The PDK used here is IHP SG13G2 with a modified .lib file: the timing, capacitance and power values were changed, while the .lef, .gds and wire RC files are unchanged. All results below are for the modified .lib, and differ from what the original PDK gives.

### config.mk
export PLATFORM = ihp-sg13g2
export DESIGN_NAME = code_dumper
export DESIGN_NICKNAME = d
export VERILOG_FILES = /design/src/rtl/code_dumper.sv
export SDC_FILE = /design/constraint.sdc
export NUM_CORES = 1
export LEC_CHECK = 0
export BUFFER_PORTS_ARGS = -buffer_cell sg13g2_buf_4
export CAP_MARGIN = 30
export CORE_ASPECT_RATIO = 1.25
export CORE_MARGIN = 25
export CORE_UTILIZATION = 39
export DETAILED_ROUTE_END_ITERATION = 12
export LIB_FILES = /design/modified/sg13g2_stdcell_typ_1p20V_25C.lib
export PLACE_DENSITY_LB_ADDON = 0.1
export SLEW_MARGIN = 20
export SYNTH_ARGS = -nofsm -noshare
export SYNTH_HDL_FRONTEND = slang
export SYNTH_SLANG_ARGS = --single-unit
### constraint.sdc
create_clock -name clk -period 1.81 [get_ports clk]
set_input_delay 0.362 -clock clk [delete_from_list [all_inputs] [get_ports clk]]
set_output_delay 0.362 -clock clk [all_outputs]
set_load 0.02 [all_outputs]
### src/rtl/code_dumper.sv
// Streams the code RAM contents out through the UART, one byte per frame, until
// a 0x00 terminator or the top address. Optional CODE_DUMPER_NEWLINE_EN appends 0x0A.
module code_dumper #(
  parameter int addrSize_code = 9,
  parameter int GAP_CYCLES    = 2000
) (
  input  logic                     clk,
  input  logic                     reset,
  input  logic                     start,
  input  logic [7:0]               codeIn,
  output logic [addrSize_code-1:0] addrCode,
  output logic [7:0]               dataTx,
  output logic                     startTransmit,
  output logic                     busy,
  output logic                     done
);

  localparam int CW = $clog2(GAP_CYCLES + 1);
  localparam logic [CW-1:0] GAP_LOAD = CW'(GAP_CYCLES - 1);

`ifdef CODE_DUMPER_NEWLINE_EN
  typedef enum logic [2:0] {
    S_IDLE, S_READ, S_CHECK, S_SEND, S_WAIT, S_NEWLINE, S_FINISH
  } state_t;
`else
  typedef enum logic [2:0] {
    S_IDLE, S_READ, S_CHECK, S_SEND, S_WAIT, S_FINISH
  } state_t;
`endif

  state_t                   state_q, state_d;
  logic [addrSize_code-1:0] addr_q, addr_d;
  logic [7:0]               data_q, data_d;
  logic [CW-1:0]            cnt_q, cnt_d;
  logic                     st_q, busy_q, done_q;
`ifdef CODE_DUMPER_NEWLINE_EN
  logic                     nl_q, nl_d;
`endif

  always_comb begin
    state_d = state_q;
    addr_d  = addr_q;
    data_d  = data_q;
    cnt_d   = cnt_q;
`ifdef CODE_DUMPER_NEWLINE_EN
    nl_d    = nl_q;
`endif
    case (state_q)
      S_IDLE: begin
        if (start) begin
          state_d = S_READ;
          addr_d  = '0;
        end
      end
      S_READ:  state_d = S_CHECK;
      S_CHECK: begin
        if (codeIn == 8'h00) begin
`ifdef CODE_DUMPER_NEWLINE_EN
          state_d = S_NEWLINE;
`else
          state_d = S_FINISH;
`endif
        end else begin
          state_d = S_SEND;
          data_d  = codeIn;
        end
      end
      S_SEND: begin
        cnt_d   = GAP_LOAD;
        state_d = S_WAIT;
      end
      S_WAIT: begin
        if (cnt_q == '0) begin
`ifdef CODE_DUMPER_NEWLINE_EN
          if (nl_q) begin
            state_d = S_FINISH;
          end else if (addr_q == '1) begin
            state_d = S_NEWLINE;
          end else begin
            addr_d  = addr_q + 1'b1;
            state_d = S_READ;
          end
`else
          if (addr_q == '1) begin
            state_d = S_FINISH;
          end else begin
            addr_d  = addr_q + 1'b1;
            state_d = S_READ;
          end
`endif
        end else begin
          cnt_d = cnt_q - 1'b1;
        end
      end
`ifdef CODE_DUMPER_NEWLINE_EN
      S_NEWLINE: begin
        cnt_d   = GAP_LOAD;
        nl_d    = 1'b1;
        state_d = S_WAIT;
      end
`endif
      S_FINISH: begin
        addr_d  = '0;
        state_d = S_IDLE;
`ifdef CODE_DUMPER_NEWLINE_EN
        nl_d    = 1'b0;
`endif
      end
      default: state_d = S_IDLE;
    endcase

    // Outputs are registered, so transition-dependent values are keyed on state_d.
    if (state_d == S_FINISH) addr_d = '0;
`ifdef CODE_DUMPER_NEWLINE_EN
    if (state_d == S_NEWLINE) data_d = 8'h0A;
`endif
  end

  always_ff @(posedge clk) begin
    if (!reset) begin
      state_q <= S_IDLE;
      addr_q  <= '0;
      data_q  <= '0;
      cnt_q   <= '0;
      st_q    <= 1'b0;
      busy_q  <= 1'b0;
      done_q  <= 1'b0;
`ifdef CODE_DUMPER_NEWLINE_EN
      nl_q    <= 1'b0;
`endif
    end else begin
      state_q <= state_d;
      addr_q  <= addr_d;
      data_q  <= data_d;
      cnt_q   <= cnt_d;
`ifdef CODE_DUMPER_NEWLINE_EN
      st_q    <= (state_d == S_SEND) || (state_d == S_NEWLINE);
      nl_q    <= nl_d;
`else
      st_q    <= (state_d == S_SEND);
`endif
      busy_q  <= (state_d != S_IDLE);
      done_q  <= (state_d == S_FINISH);
    end
  end

  assign addrCode      = addr_q;
  assign dataTx        = data_q;
  assign startTransmit = st_q;
  assign busy          = busy_q;
  assign done          = done_q;

endmodule
### ihp-sg13g2_excerpts/config.mk
# From ihp-sg13g2/config.mk (excerpt)
# A value set with ?= is a default, which the design's own settings replace.
export DONT_USE_CELLS += \
sg13g2_lgcp_1 \
sg13g2_sighold \
sg13g2_slgcp_1 \
sg13g2_dfrbp_2
export CORE_MARGIN ?= 17.5
export PLACE_DENSITY ?= 0.65
export MIN_ROUTING_LAYER    ?= Metal2
export MAX_ROUTING_LAYER    ?= Metal5
### ihp-sg13g2_excerpts/tech.lef
# From ihp-sg13g2/lef/sg13g2_tech.lef (excerpt)
LAYER Metal2
  TYPE ROUTING ;
  DIRECTION VERTICAL ;
  PITCH 0.48 ;
  WIDTH 0.20 ;
END Metal2
LAYER Metal3
  TYPE ROUTING ;
  DIRECTION HORIZONTAL ;
  PITCH 0.42 ;
  WIDTH 0.20 ;
END Metal3
LAYER Metal4
  TYPE ROUTING ;
  DIRECTION VERTICAL ;
  PITCH 0.48 ;
  WIDTH 0.20 ;
END Metal4
LAYER Metal5
  TYPE ROUTING ;
  DIRECTION HORIZONTAL ;
  PITCH 0.42 ;
  WIDTH 0.20 ;
END Metal5
# From ihp-sg13g2/lef/sg13g2_stdcell.lef (excerpt)
SITE CoreSite
  CLASS CORE ;
  SIZE 0.48 BY 3.78 ;
END CoreSite
### ihp-sg13g2_excerpts/setRC.tcl
# From ihp-sg13g2/setRC.tcl (excerpt)
# Resistance in kohm and capacitance in pF, per um of wire. Final timing uses extracted values instead.
set_layer_rc -layer Metal2 -resistance 2.53519E-03 -capacitance 1.69121E-04
set_layer_rc -layer Metal3 -resistance 1.54329E-03 -capacitance 1.82832E-04
set_layer_rc -layer Metal4 -resistance 6.31424E-04 -capacitance 1.66454E-04
set_layer_rc -layer Metal5 -resistance 6.84051E-04 -capacitance 8.57431E-05
set_wire_rc -signal -resistance 2.07259E-03 -capacitance 1.73072E-04
set_wire_rc -clock -resistance 2.48603E-03 -capacitance 1.44812E-04
### ihp-sg13g2_excerpts/modified/cells.lib
/* modified .lib: these are not the original PDK's values */
/* Excerpt of the modified library that the flow read. Cells: for some kinds of gate, the type with
   the most total area after synthesis of the first run. It also covers part of the worst setup path
   after layout of the first run. Some of that path's arcs have their delay table, with only the
   index points near the path's slews and loads. Of an arc's conditions, only those that set its
   delay on the path are kept. The other tables are samples, cut to their first index points. Other
   cells, attributes and tables are omitted. */
/* /design/modified/sg13g2_stdcell_typ_1p20V_25C.lib (modified) */
library (sg13g2_stdcell_typ_1p20V_25C) {
  delay_model : table_lookup;
  capacitive_load_unit (1,pf);
  leakage_power_unit : "1pW";
  time_unit : "1ns";
  voltage_unit : "1V";
  nom_voltage : 1.2;
  power_lut_template (POWER_7x7ds1) {
    variable_1 : input_transition_time;
    variable_2 : total_output_net_capacitance;
  }
  lu_table_template (TIMING_DELAY_7x7ds1) {
    variable_1 : input_net_transition;
    variable_2 : total_output_net_capacitance;
  }
  power_lut_template (passive_POWER_7x1ds1) {
    variable_1 : input_transition_time;
  }
  cell (sg13g2_a21oi_1) {
    area : 9.072;
    cell_leakage_power : 54.949;
    pin (Y) {
      direction : "output";
      function : "!((A1*A2)+B1)";
      internal_power () {
        related_pin : "B1";
        rise_power (POWER_7x7ds1) {
          index_1 ("0.0186, 0.0966");
          index_2 ("0.001, 0.0234, 0.039");
          values ( \
            "0.00224888, 0.00269757, 0.00265618", \
            "0.00218927, 0.00244801, 0.00249617" \
          );
        }
      }
    }
    pin (A1) {
      direction : "input";
      capacitance : 0.00322489;
    }
    pin (A2) {
      direction : "input";
      capacitance : 0.00326295;
    }
    pin (B1) {
      direction : "input";
      capacitance : 0.00307977;
    }
  }
  cell (sg13g2_a221oi_1) {
    area : 14.5152;
    pin (Y) {
      direction : "output";
      function : "!((A1*A2)+(B1*B2)+C1)";
      timing () {
        related_pin : "C1";
        timing_sense : negative_unate;
        timing_type : combinational;
        when : "(!A1 * !A2 * B1 * !B2)";
        cell_fall (TIMING_DELAY_7x7ds1) {
          index_1 ("0.0186, 0.0966");
          index_2 ("0.001, 0.0234");
          values ( \
            "0.0264244, 0.0804921", \
            "0.0527585, 0.129404" \
          );
        }
      }
    }
    pin (A1) {
      direction : "input";
      capacitance : 0.00317421;
    }
    pin (A2) {
      direction : "input";
      capacitance : 0.00321264;
    }
    pin (B1) {
      direction : "input";
      capacitance : 0.00312925;
    }
    pin (B2) {
      direction : "input";
      capacitance : 0.00323203;
    }
    pin (C1) {
      direction : "input";
      capacitance : 0.00305581;
    }
  }
  cell (sg13g2_and2_1) {
    area : 9.072;
    cell_leakage_power : 118.345;
    pin (X) {
      direction : "output";
      function : "(A*B)";
      timing () {
        related_pin : "A";
        timing_sense : positive_unate;
        timing_type : combinational;
        cell_rise (TIMING_DELAY_7x7ds1) {
          index_1 ("0.0186, 0.0966, 0.174");
          index_2 ("0.001, 0.0234, 0.039");
          values ( \
            "0.0868497, 0.176957, 0.234208", \
            "0.129018, 0.220401, 0.277552", \
            "0.15669, 0.249155, 0.306603" \
          );
        }
      }
    }
    pin (A) {
      direction : "input";
      capacitance : 0.00269511;
    }
    pin (B) {
      direction : "input";
      capacitance : 0.00268829;
    }
  }
  cell (sg13g2_buf_8) {
    area : 23.5872;
    cell_leakage_power : 311.711;
    pin (X) {
      direction : "output";
      function : "A";
      timing () {
        related_pin : "A";
        timing_sense : positive_unate;
        timing_type : combinational;
        cell_rise (TIMING_DELAY_7x7ds1) {
          index_1 ("0.0186, 0.0966");
          index_2 ("0.001, 0.1872, 0.312");
          values ( \
            "0.0921862, 0.212373, 0.284754", \
            "0.15457, 0.276697, 0.348831" \
          );
        }
      }
    }
    pin (A) {
      direction : "input";
      capacitance : 0.00813749;
    }
  }
  cell (sg13g2_dfrbpq_1) {
    area : 48.9888;
    cell_leakage_power : 347.151;
    pin (Q) {
      direction : "output";
      function : "IQ";
    }
    pin (CLK) {
      direction : "input";
      capacitance : 0.00235423;
      internal_power () {
        rise_power (passive_POWER_7x1ds1) {
          index_1 ("0.0186, 0.0966");
          values ( \
            "0.0110468, 0.0106605" \
          );
        }
      }
    }
    pin (D) {
      direction : "input";
      capacitance : 0.00120668;
    }
    pin (RESET_B) {
      direction : "input";
      capacitance : 0.00432366;
    }
    ff (IQ,IQN) {
      clear : "RESET_B'";
      clocked_on : "CLK";
      next_state : "D";
    }
  }
  cell (sg13g2_dfrbpq_2) {
    area : 50.8032;
    pin (Q) {
      direction : "output";
      function : "IQ";
      timing () {
        related_pin : "CLK";
        timing_sense : non_unate;
        timing_type : rising_edge;
        cell_fall (TIMING_DELAY_7x7ds1) {
          index_1 ("0.0186, 0.0966, 0.174");
          index_2 ("0.001, 0.0468, 0.078");
          values ( \
            "0.183476, 0.252086, 0.290651", \
            "0.22481, 0.293341, 0.331948", \
            "0.252657, 0.321182, 0.359794" \
          );
        }
      }
    }
    pin (CLK) {
      direction : "input";
      capacitance : 0.0023622;
    }
    pin (D) {
      direction : "input";
      capacitance : 0.00120979;
    }
    pin (RESET_B) {
      direction : "input";
      capacitance : 0.00436111;
    }
    ff (IQ,IQN) {
      clear : "RESET_B'";
      clocked_on : "CLK";
      next_state : "D";
    }
  }
  cell (sg13g2_inv_1) {
    area : 5.4432;
    cell_leakage_power : 40.9521;
    pin (Y) {
      direction : "output";
      function : "!(A)";
      timing () {
        related_pin : "A";
        timing_sense : negative_unate;
        timing_type : combinational;
        cell_rise (TIMING_DELAY_7x7ds1) {
          index_1 ("0.0186, 0.0966, 0.174");
          index_2 ("0.001, 0.0234");
          values ( \
            "0.0246776, 0.101876", \
            "0.0478001, 0.152855", \
            "0.0593512, 0.193236" \
          );
        }
      }
    }
    pin (A) {
      direction : "input";
      capacitance : 0.00220794;
    }
  }
  cell (sg13g2_mux2_1) {
    area : 18.144;
    cell_leakage_power : 133.023;
    pin (X) {
      direction : "output";
      function : "(!S*A0)+(S*A1)";
      timing () {
        related_pin : "A0";
        timing_sense : positive_unate;
        timing_type : combinational;
        cell_rise (TIMING_DELAY_7x7ds1) {
          index_1 ("0.0186, 0.0966");
          index_2 ("0.001, 0.0234, 0.039");
          values ( \
            "0.100314, 0.189982, 0.246345", \
            "0.145406, 0.235497, 0.291982" \
          );
        }
      }
      internal_power () {
        related_pin : "S";
        rise_power (POWER_7x7ds1) {
          index_1 ("0.0186, 0.0966, 0.174");
          index_2 ("0.001, 0.0234, 0.039");
          values ( \
            "0.00989368, 0.0103085, 0.0103385", \
            "0.00979412, 0.0101879, 0.0102516", \
            "0.00976011, 0.0100768, 0.0101439" \
          );
        }
      }
    }
    pin (A0) {
      direction : "input";
      capacitance : 0.00236347;
    }
    pin (A1) {
      direction : "input";
      capacitance : 0.00245192;
    }
    pin (S) {
      direction : "input";
      capacitance : 0.00429276;
    }
  }
  cell (sg13g2_nand4_1) {
    area : 10.8864;
    cell_leakage_power : 81.4989;
    pin (Y) {
      direction : "output";
      function : "!(A*B*C*D)";
      timing () {
        related_pin : "B";
        timing_sense : negative_unate;
        timing_type : combinational;
        cell_fall (TIMING_DELAY_7x7ds1) {
          index_1 ("0.0186, 0.0966, 0.174, 0.3294");
          index_2 ("0.001, 0.0234, 0.039");
          values ( \
            "0.106123, 0.371305, 0.553583", \
            "0.144686, 0.419025, 0.602197", \
            "0.172149, 0.464277, 0.648795", \
            "0.21183, 0.546574, 0.738794" \
          );
        }
      }
    }
    pin (A) {
      direction : "input";
      capacitance : 0.00298587;
    }
    pin (B) {
      direction : "input";
      capacitance : 0.00313075;
    }
    pin (C) {
      direction : "input";
      capacitance : 0.00315023;
    }
    pin (D) {
      direction : "input";
      capacitance : 0.00311931;
    }
  }
  cell (sg13g2_nor2_1) {
    area : 7.2576;
    cell_leakage_power : 49.7541;
    pin (Y) {
      direction : "output";
      function : "!(A+B)";
    }
    pin (A) {
      direction : "input";
      capacitance : 0.00316231;
    }
    pin (B) {
      direction : "input";
      capacitance : 0.00303582;
    }
  }
  cell (sg13g2_nor3_2) {
    area : 16.3296;
    pin (Y) {
      direction : "output";
      function : "!(A+B+C)";
      timing () {
        related_pin : "A";
        timing_sense : negative_unate;
        timing_type : combinational;
        cell_rise (TIMING_DELAY_7x7ds1) {
          index_1 ("0.0186, 0.0966, 0.174");
          index_2 ("0.001, 0.0468");
          values ( \
            "0.106825, 0.420005", \
            "0.145182, 0.461863", \
            "0.167956, 0.49512" \
          );
        }
      }
    }
    pin (A) {
      direction : "input";
      capacitance : 0.00599008;
    }
    pin (B) {
      direction : "input";
      capacitance : 0.00598187;
    }
    pin (C) {
      direction : "input";
      capacitance : 0.00579472;
    }
  }
  cell (sg13g2_o21ai_1) {
    area : 9.072;
    cell_leakage_power : 83.5824;
    pin (Y) {
      direction : "output";
      function : "!((A1+A2)*B1)";
      timing () {
        related_pin : "A1";
        timing_sense : negative_unate;
        timing_type : combinational;
        cell_rise (TIMING_DELAY_7x7ds1) {
          index_1 ("0.0186, 0.0966, 0.174");
          index_2 ("0.001, 0.0234, 0.039");
          values ( \
            "0.108283, 0.362276, 0.536194", \
            "0.154464, 0.414772, 0.589149", \
            "0.184492, 0.459699, 0.634714" \
          );
        }
      }
    }
    pin (A1) {
      direction : "input";
      capacitance : 0.00337155;
    }
    pin (A2) {
      direction : "input";
      capacitance : 0.0033406;
    }
    pin (B1) {
      direction : "input";
      capacitance : 0.00320963;
    }
  }
  cell (sg13g2_or4_1) {
    area : 14.5152;
    cell_leakage_power : 76.9476;
    pin (X) {
      direction : "output";
      function : "(A+B+C+D)";
      timing () {
        related_pin : "A";
        timing_sense : positive_unate;
        timing_type : combinational;
        cell_rise (TIMING_DELAY_7x7ds1) {
          index_1 ("0.0186, 0.0966, 0.174");
          index_2 ("0.001, 0.0234, 0.039");
          values ( \
            "0.087815, 0.178348, 0.235789", \
            "0.143819, 0.234153, 0.291613", \
            "0.182519, 0.274459, 0.331709" \
          );
        }
      }
    }
    pin (A) {
      direction : "input";
      capacitance : 0.00274312;
    }
    pin (B) {
      direction : "input";
      capacitance : 0.00264698;
    }
    pin (C) {
      direction : "input";
      capacitance : 0.00261225;
    }
    pin (D) {
      direction : "input";
      capacitance : 0.00252523;
    }
  }
  cell (sg13g2_tiehi) {
    area : 7.2576;
    cell_leakage_power : 51.0982;
    pin (L_HI) {
      direction : "output";
      function : "1";
    }
  }
  cell (sg13g2_xor2_1) {
    area : 14.5152;
    cell_leakage_power : 164.487;
    pin (X) {
      direction : "output";
      function : "(A^B)";
      timing () {
        related_pin : "A";
        timing_sense : non_unate;
        timing_type : combinational;
        cell_rise (TIMING_DELAY_7x7ds1) {
          index_1 ("0.0186, 0.0966");
          index_2 ("0.001, 0.0234, 0.039");
          values ( \
            "0.0581389, 0.18876, 0.278223", \
            "0.0864662, 0.221529, 0.311283" \
          );
        }
      }
    }
    pin (A) {
      direction : "input";
      capacitance : 0.00608999;
    }
    pin (B) {
      direction : "input";
      capacitance : 0.00544375;
    }
  }
}
The following results are with the modified .lib, not the original.
# Cells and area after synthesis of the first run, for the excerpt's cell types
[synth_cells_by_type]
columns = ["cell_type", "count", "area_um2"]
rows = [
  ["dfrbpq_1", 34, 1665.6],
  ["a21oi_1", 26, 235.9],
  ["mux2_1", 9, 163.3],
  ["o21ai_1", 15, 136.1],
  ["nand4_1", 11, 119.8],
  ["and2_1", 12, 108.9],
  ["inv_1", 16, 87.1],
  ["nor2_1", 12, 87.1],
  ["nor3_2", 4, 65.3],
  ["buf_8", 2, 47.2],
  ["a221oi_1", 2, 29.0],
  ["or4_1", 1, 14.5],
  ["xor2_1", 1, 14.5],
  ["tiehi", 1, 7.3],
  ["types not in the excerpt (19)", 59, 593.2],
  ["all cells", 205, 3374.7],
]

# Cell delays on the worst setup path of the routed design of the first run
# With extracted wires. A load is pins plus wire; the timer also models wire resistance, so a delay can differ from the table's value at that load.
[layout_launch]
path_type = "flip-flop to flip-flop"
launch_clock_arrival_ns = 0.3912
[layout_path_arcs]
columns = ["cell_type", "pins", "edges", "wire_delay_in_ns", "input_transition_ns", "fanout", "load_cap_pF", "arc_delay_ns"]
rows = [
  ["dfrbpq_2", "CLK -> Q", "rise -> fall", 0.0000, 0.0647, 2, 0.0108, 0.2226],
  ["nor3_2", "A -> Y", "fall -> rise", 0.0002, 0.0332, 2, 0.0109, 0.1817],
  ["nand4_1", "B -> Y", "rise -> fall", 0.0001, 0.1568, 2, 0.0110, 0.2948],
  ["nor4_2", "B -> Y", "fall -> rise", 0.0002, 0.2455, 3, 0.0111, 0.3405],
  ["buf_1", "A -> X", "rise -> rise", 0.0001, 0.2647, 1, 0.0052, 0.2204],
  ["a21o_2", "A1 -> X", "rise -> rise", 0.0001, 0.0648, 4, 0.0244, 0.1557],
  ["buf_8", "A -> X", "rise -> rise", 0.0001, 0.0686, 6, 0.0392, 0.1567],
  ["a221oi_1", "C1 -> Y", "rise -> fall", 0.0004, 0.0557, 1, 0.0047, 0.0497],
]
[layout_capture]
t_arrival_ns = 2.0144
required_time_ns = 2.0584
slack_ns = 0.0440

The following results are with the modified .lib, not the original.
==> results of run 1 <==
## layer usage
| layer | global-route usage, % | vias to the layer above | wire, um |
|---|---|---|---|
| Metal5 | 0 | - | 0 |
| Metal4 | 0 | 0 | 107 |
| Metal3 | 6.92 | 28 | 2620 |
| Metal2 | 12.5 | 726 | 3810 |
| Metal1 | - | 952 | - |
## where the power goes
group / internal [mW] / switching, mW / total, mW
sequential: 1.04 / 0.00931 / 1.05
combinational: 0.145 / 0.112 / 0.257
clock: 0.418 / 0.172 / 0.590
total: 1.60 / 0.293 / 1.90
## cells in the final DEF, fill, tap and decap left out, types with 12 or more instances in the layout
cell type | netlist | routed
and2_1 | 12 | 12
buf_4 | 1 | 39
a21oi_1 | 26 | 25
o21ai_1 | 15 | 15
tiehi | 1 | 34
dfrbpq_1 | 34 | 32
inv_1 | 16 | 16
nor2_1 | 12 | 12
buf_1 | 4 | 35
buf_2 | 1 | 12
## logic make-up (layout without fill, tap and decap cells)
group	Yosys count	count (layout)	synth area share [%]
simple gates	88	88	25.9
compound gates	48	48	13.7
flops	34	34	49.4
mux	9	9	4.84
other cells	1	34	0.215
xor+xnor	1	1	0.430
buf+inv	24	106	5.54
## layout make-up
class                           instances  area [um2]  area share [%]
Clock buffer                           15         185            4.06
Sequential cell                        34        1670            36.6
Timing Repair Buffer                   75         838            18.4
Tie cell                               34         247            5.41
Multi-Input combinational cell        146        1530            33.6
Inverter                               16        87.1            1.91
## path summary, 6_finish.rpt
path	endpoint	cells after the start	slack [ns]
setup / recovery	addrCode[8]	7	0.04
hold / removal	cnt_q[2]	3	0.22
setup reg to reg	addrCode[8]	7	0.04
hold reg to reg	cnt_q[7]	2	0.37
## stage by stage
stage                     power, mW  cells  cell area, um2  setup TNS, ns  hold WS, ns
after floorplan                1.22    238            3610              0        0.327
after global placement         1.31    297            4270        -0.0308        0.350
after detailed placement       1.31    297            4270        -0.0295        0.359
after CTS                      1.90    318            4500              0        0.203
after global routing           1.97    320            4560          -1.49        0.208
final                          1.90    320            4560              0        0.217
## critical path: cells and delay by family, from the launching register on
kind / cells / cell delay [ns]
AND/OR/NAND/NOR: 3 / 0.81
AO/OA/AOI/OAI: 2 / 0.21
flip-flops: 1 / 0.22
buffers and inverters: 2 / 0.38
## sequential cells by signal (all words and copies together) (netlist names)
| name | cells |
|---|---|
| addrCode | 9 |
| state_q | 3 |
| done | 1 |
| dataTx | 8 |
| cnt_q | 11 |
| busy | 1 |
| startTransmit | 1 |
## repair_timing
action | 4_1_cts | 5_1_grt
setup buffers | 6 | 2
hold buffers | 0 | 0
resized for setup | 0 | 9
pin swaps | 3 | 7
endpoints found under the setup margin | 5 | 21
==> results.toml, run 1 <==
[outcome]
outcome = "finished, final reports clean"

[die]
die_h_um = 154
core_area_mm2 = 0.00843
dieArea_mm2 = 0.0205
io_pins = 31
start_util_pct = 40.1
nWellTaps = 0
rows = 27
die_w_um = 133

[yosys]
yosysWarnings = 1
yosys-top-cells-area = "dfrbpq_1, a21oi_1, mux2_1"
synth-main-ff-cell = "dfrbpq_1"
seq_area_frac_synth_pct = 49.4
synth_common_cells = "dfrbpq_1, a21oi_1, inv_1, o21ai_1"
synthDistinctLibCells = 33
yosysTopAreaCell = "dfrbpq_1"
synth_most_common_cell = "dfrbpq_1"
syn_area_mm2 = 0.00337
synth_top_area_share_pct = 49.4
syn-instance-count = 205
synth_area_per_cell_um2 = 16.5
ys_ff_latch = 34

[sta]
fmax_mhz = 566
slew_violations = 0
final.min_clock_period_ns = 1.77
max-slew-margin-rel_pct = 86.2
hold_viol_final = 0
period_share_pct = 97.6
drv_fanout = 0
rsz0062_at_grt = "yes"
worst_slew_pin_slew_ns = 0.347
setup_viol = 0
setup_slack_ns = 0.0440
fin_skew_ns = 0.00928

[route]
drc = 0
drt_iter0_markers = 89
avgRoutedWirePerCell_um = 20.5
postRouteAntennaNets = 0
drt_wl_total_um = 6540
first_pass_iters = 4
num_vias = 1706
vias_per_cell = 5.33

[setup_path]
worstPathMaxFanout = 6
setup.worst_path.start_class = "flop"
crit_path_top_delay_cell = "nor4_2"
crit_chain = "nor3_2 -> nand4_1 -> nor4_2 -> buf_1 -> a21o_2 -> buf_8 -> a221oi_1"
endpoint_kind = "flop"
cpPeakStageDelay_ns = 0.34
arrival_ns = 2.01
r2r-start = "cnt_q[10]"
critical_path_class = "flop to flop"
critPathRequiredTime_ns = 2.06
crit_start = "cnt_q[10]"

[clock_network]
root_buffer = "buf_4"
worstSkewPairLatency_ns = 0.40
cts_buffers = 9
clockBufferDepth = 2
cts.sinks = 34
clkTransAtPathRegs_ns = 0.07
h-tree-depth = 3
cts_tree = "done"

[final_layout]
area_growth_pct = 35.1
final_core_util_pct = 54.1
drive_gt1_share_pct = 21.3
fill_cells = 496
antenna_cells = 0
fin_nets = 327

[min_path]
hold_class = "input pin to flop"
hold_start = "reset"

[grt]
grt_max_degree = 9
overflow = 0
grt_pass1_wl_um = 10700
grt_antenna_before_repair = 0
track_usage_pct = 4.70
grt_pass1_vias = 1733

[place]
pre_cts_slack_ns = -0.0186
place_hpwl_um = 5070
port-buffer-count = 30
place_congestion = 0.477

[pwr]
ir_drop_mv = 5.60
powerDensity_mw_per_mm2 = 416
p_leak_nw = 213

[run]
drv_cap = 0
Note: power is estimated with default switching activity, not from simulation.
==> inputs of run 2 (changes only) <==
Settings changed: SETUP_SLACK_MARGIN set to 0.15.
The following results are with the modified .lib, not the original.
==> results.toml, run 2 (synthesized netlist as in run 1, its figures left out) <==
[outcome]
outcome = "finished, final reports clean"

[run]
drv_cap = 0

[grt]
grtUsagemetal4_pct = 0
grt_max_degree = 9
busiest_layer = "Metal2"
grt_use_metal3_pct = 6.84
grt_pass1_vias = 1794
track_usage_pct = 4.85
overflow = 0
grt_pass1_wl_um = 10900
grt_antenna_before_repair = 0
grt_use_metal2_pct = 13.3

[final_layout]
instances_no_fill = 330
drive_gt1_share_pct = 25.5
final_cell_mix = "buf_1, buf_4, tiehi, dfrbpq_1, a21oi_1"
largest_reg_flops = 11
fill_cells = 501
area_growth_pct = 39.7
regMostFlops = "cnt_q"
antenna_cells = 0
layout_commonest_cell = "buf_1"
fin_nets = 337

[clock_network]
clockBufferDepth = 2
root_buffer = "buf_4"
h-tree-depth = 3
holdBufCountCts = 0
worstSkewPairLatency_ns = 0.41
cts_buffers = 9
clkTransAtPathRegs_ns = 0.07
cts.sinks = 34
cts_tree = "done"

[sta]
setup_viol = 0
worst_slew_pin_slew_ns = 0.391
slew_violations = 0
fin_skew_ns = 0.0103
final.min_clock_period_ns = 1.78
whs_ns = 0.209
drv_fanout = 0
max-slew-margin-rel_pct = 84.4
fmax_mhz = 563
hold_viol_final = 0
rsz0062_at_grt = "yes"
period_share_pct = 98.2

[setup_path]
setup.worst_path.start_class = "flop"
endpoint_kind = "flop"
worstPathMaxFanout = 5
critical_path_class = "flop to flop"
critPathRequiredTime_ns = 2.07
arrival_ns = 2.03

[route]
vias_per_cell = 5.52
num_vias = 1821
route.metal4.wl_um = 161
drc = 0
routed-wl-metal3_um = 2700
drt-metal2-wl_um = 3950
first_pass_iters = 4
drt_wl_total_um = 6830
drt_iter0_markers = 111
postRouteAntennaNets = 0
avgRoutedWirePerCell_um = 20.7

[die]
dieArea_mm2 = 0.0205
die_w_um = 133
nWellTaps = 0
core_area_mm2 = 0.00843
start_util_pct = 40.1
io_pins = 31
die_h_um = 154
rows = 27

[place]
place_congestion = 0.485
place_hpwl_um = 5240
dp.cells = 304
port-buffer-count = 30

[pwr]
ir_drop_mv = 5.20
power_mw = 1.95
powerDensity_mw_per_mm2 = 414
p_leak_nw = 204

[min_path]
hold_class = "input pin to flop"
[run 2: cell count changes in the layout (fill, tap and decap cells not counted), moves of 2 or more]
cell      delta
buf_1       +11
a21oi_1      -5
a21oi_2      +5
nor2_2       +2
nor3_1       -5
dfrbpq_1     -2
nor2_1       -2
nor3_2       +5
dfrbpq_2     +2
[run 2: repair_timing]
item | CTS | global route
setup endpoints to repair | 16 | 31
setup buffers | 7 | 4
pin swaps | 8 | 19
resized for setup | 9 | 20
[run 2: power breakdown]
part | switching, mW | internal (mW)
sequential | 0.00999 | 1.04
combinational | 0.122 | 0.186
clock | 0.175 | 0.418
[run 2: cell type report]
type	instances	area (um2)	share of cell area [%]
multi-input combinational	146	1610	34.2
timing repair buffer	85	909	19.3
clock buffer	15	185	3.92
sequential	34	1670	35.5
inverter	16	87.1	1.85
tie	34	247	5.23
[run 2: final timing paths]
check / startpoint / endpoint / slack, ns / cells past startpoint
worst max-delay path: cnt_q[0] / addrCode[6] / 0.03 / 7
worst min-delay path: reset / cnt_q[2] / 0.21 / 3
worst max register to register: cnt_q[0] / addrCode[6] / 0.03 / 7
worst min register to register: cnt_q[7] / cnt_q[7] / 0.38 / 2
[run 2: critical path, cell delays in order, from the launching register on]
cell and delay [ns]:
dfrbpq_2 0.22, nor3_2 0.17, buf_1 0.18, and4_2 0.33, nand4_1 0.33, buf_1 0.22
a21oi_1 0.08, nor4_1 0.08
[run 2: per-layer routing]
metal / share of wire, % / vias to the layer above
Metal3: 40 / 55
Metal5: 0.18 / -
Metal2: 58 / 789
Metal1: - / 969
Metal4: 2.4 / 8
[run 2: per-stage QoR]
step	worst slack [ns]	TNS, ns	instance area (um2)	util, %
final	0.0332	0	4720	56.0
after detailed placement	-0.0687	-0.552	4290	50.9
after global routing	-0.110	-0.592	4720	56.0
after floorplan	0.159	0	3610	-
after CTS	0.0885	0	4570	54.3
after global placement	-0.0816	-0.409	4290	50.9
==> inputs of run 3 (changes only) <==
Settings changed: PLACE_DENSITY set to 0.59, PLACE_DENSITY_LB_ADDON 0.1 to not set.
The following results are with the modified .lib, not the original.
==> results.toml, run 3 (synthesized netlist as in run 1, its figures left out) <==
[pwr]
p_leak_nw = 204
power_mw = 1.95
seqPwrFrac_pct = 54.0
pwr-share-comb_pct = 15.6
pwr-share-clk_pct = 30.4
swShare_pct = 15.8
p_sw_uw = 308
internal_power_mw = 1.64
ir_drop_mv = 2.86
powerDensity_mw_per_mm2 = 414

[sta]
worst_slew_pin_slew_ns = 0.384
period_share_pct = 97.3
hold_viol_final = 0
slew_violations = 0
final.min_clock_period_ns = 1.76
max-slew-margin-rel_pct = 84.7
setup_slack_ns = 0.0497
fin_skew_ns = 0.00992
fmax_mhz = 568
drv_fanout = 0
tns_ns = 0
setup_viol = 0
rsz0062_at_grt = "yes"

[final_layout]
largest_reg_flops = 11
final_cell_mix = "buf_1, buf_4, tiehi, dfrbpq_1, a21oi_1"
drive_gt1_share_pct = 25.8
area_growth_pct = 39.4
regMostFlops = "cnt_q"
antenna_cells = 0
fill_cells = 505
final_core_util_pct = 55.8
layout_commonest_cell = "buf_1"
fin_nets = 332
final_cell_area_mm2 = 0.00470

[clock_network]
cts_tree = "done"
cts_buffers = 9
h-tree-depth = 3
root_buffer = "buf_4"
clkTransAtPathRegs_ns = 0.07
clockBufferDepth = 2
worstSkewPairLatency_ns = 0.40
cts.sinks = 34
holdBufCountCts = 0

[setup_path]
arrival_ns = 1.99
r2r-end = "addrCode[6]"
crit_path_frequent_cell = "nor4_2"
setup.worst_path.start_class = "flop"
reg2reg_depth = 6
endpoint_kind = "flop"
r2r-start = "cnt_q[4]"
crit_chain = "nor3_2 -> nand4_1 -> nor4_2 -> buf_1 -> a21oi_2 -> nor4_2"
critPathRequiredTime_ns = 2.04
cpPeakStageDelay_ns = 0.32
ff2ff_setup_slack_ns = 0.05
worstPathMaxFanout = 3
crit_path_top_delay_cell = "nor4_2"
crit_start = "cnt_q[4]"
critical_path_class = "flop to flop"

[min_path]
hold_start = "reset"
hold_class = "input pin to flop"
holdPathEnd = "dataTx[6]"
min_path_cells = 2

[route]
first_pass_iters = 4
vias_per_cell = 5.36
drt-metal2-wl_um = 3980
drc = 0
drt_wl_total_um = 6870
avgRoutedWirePerCell_um = 21.1
routed-wl-metal3_um = 2720
postRouteAntennaNets = 0
num_vias = 1742
drt_iter0_markers = 139
route.metal4.wl_um = 175

[place]
placed_cell_area_mm2 = 0.00429
port-buffer-count = 30
place_hpwl_um = 5130
place_congestion = 0.497
pre_cts_slack_ns = -0.0443

[die]
core_area_mm2 = 0.00843
start_util_pct = 40.1
die_h_um = 154
rows = 27
die_w_um = 133
dieArea_mm2 = 0.0205
io_pins = 31
nWellTaps = 0

[grt]
grt_pass1_vias = 1812
track_usage_pct = 4.85
grt_antenna_before_repair = 0
overflow = 0
grt_max_degree = 9
grt_pass1_wl_um = 10900

[run]
drv_cap = 0

[outcome]
outcome = "finished, final reports clean"
-- run 3: cell types whose count changed in the layout (fill, tap and decap cells not counted), moves of 2 or more --
cell,before,now
buf_1,46,41
a21oi_1,20,18
a21oi_2,6,8
buf_2,11,9
nor3_1,4,6
nor3_2,9,7
-- run 3: worst max-delay path by stage --
stage | to | slack (ns) | cells past startpoint
after global routing | addrCode[6] | -0.10 | 6
after floorplan | addrCode[6] | 0.16 | 7
after global placement | done | 0.02 | 7
after CTS | cnt_q[4] | 0.11 | 7
final | addrCode[6] | 0.05 | 6
after detailed placement | done | -0.04 | 7
-- run 3: cell type report --
class | count | area [um2] | share of cell area (%)
Sequential cell | 34 | 1670 | 35.6
Clock buffer | 15 | 185 | 3.94
Tie cell | 34 | 247 | 5.25
Timing Repair Buffer | 80 | 893 | 19.0
Inverter | 16 | 87.1 | 1.85
Multi-Input combinational cell | 146 | 1620 | 34.4
-- run 3: repair_timing --
item                       in CTS  in global routing
gates resized for setup        11                 16
pin swaps                      12                 15
setup endpoints to repair      14                 24
setup buffers                   8                  5
-- run 3: routing by layer --
| layer | track usage (%) | share of wire (%) |
|---|---|---|
| Metal5 | 0 | 0 |
| Metal4 | 0 | 2.5 |
| Metal3 | 7.30 | 40 |
| Metal2 | 12.7 | 58 |
-- run 3: critical path, delay by kind of cell, from the launching register on --
kind	cells	cell delay (ns)
AND/OR/NAND/NOR	4	0.98
buffers and inverters	1	0.28
flip-flops	1	0.23
AO/OA/AOI/OAI	1	0.10
-- run 3: power groups by stage --
| stage | sequential [mW] | combinational [mW] | clock, mW |
|---|---|---|---|
| floorplan | 1.08 | 0.141 | 0 |
| global route | 1.05 | 0.332 | 0.648 |
| global placement | 1.07 | 0.248 | 0 |
| finish | 1.05 | 0.305 | 0.592 |
| CTS | 1.05 | 0.289 | 0.609 |
| detailed placement | 1.07 | 0.248 | 0 |
-- run 3: per-stage QoR --
step	hold WS (ns)	instances
after floorplan	0.327	238
after global placement	0.366	297
after detailed placement	0.362	297
after CTS	0.202	320
after global routing	0.185	325
final	0.219	325
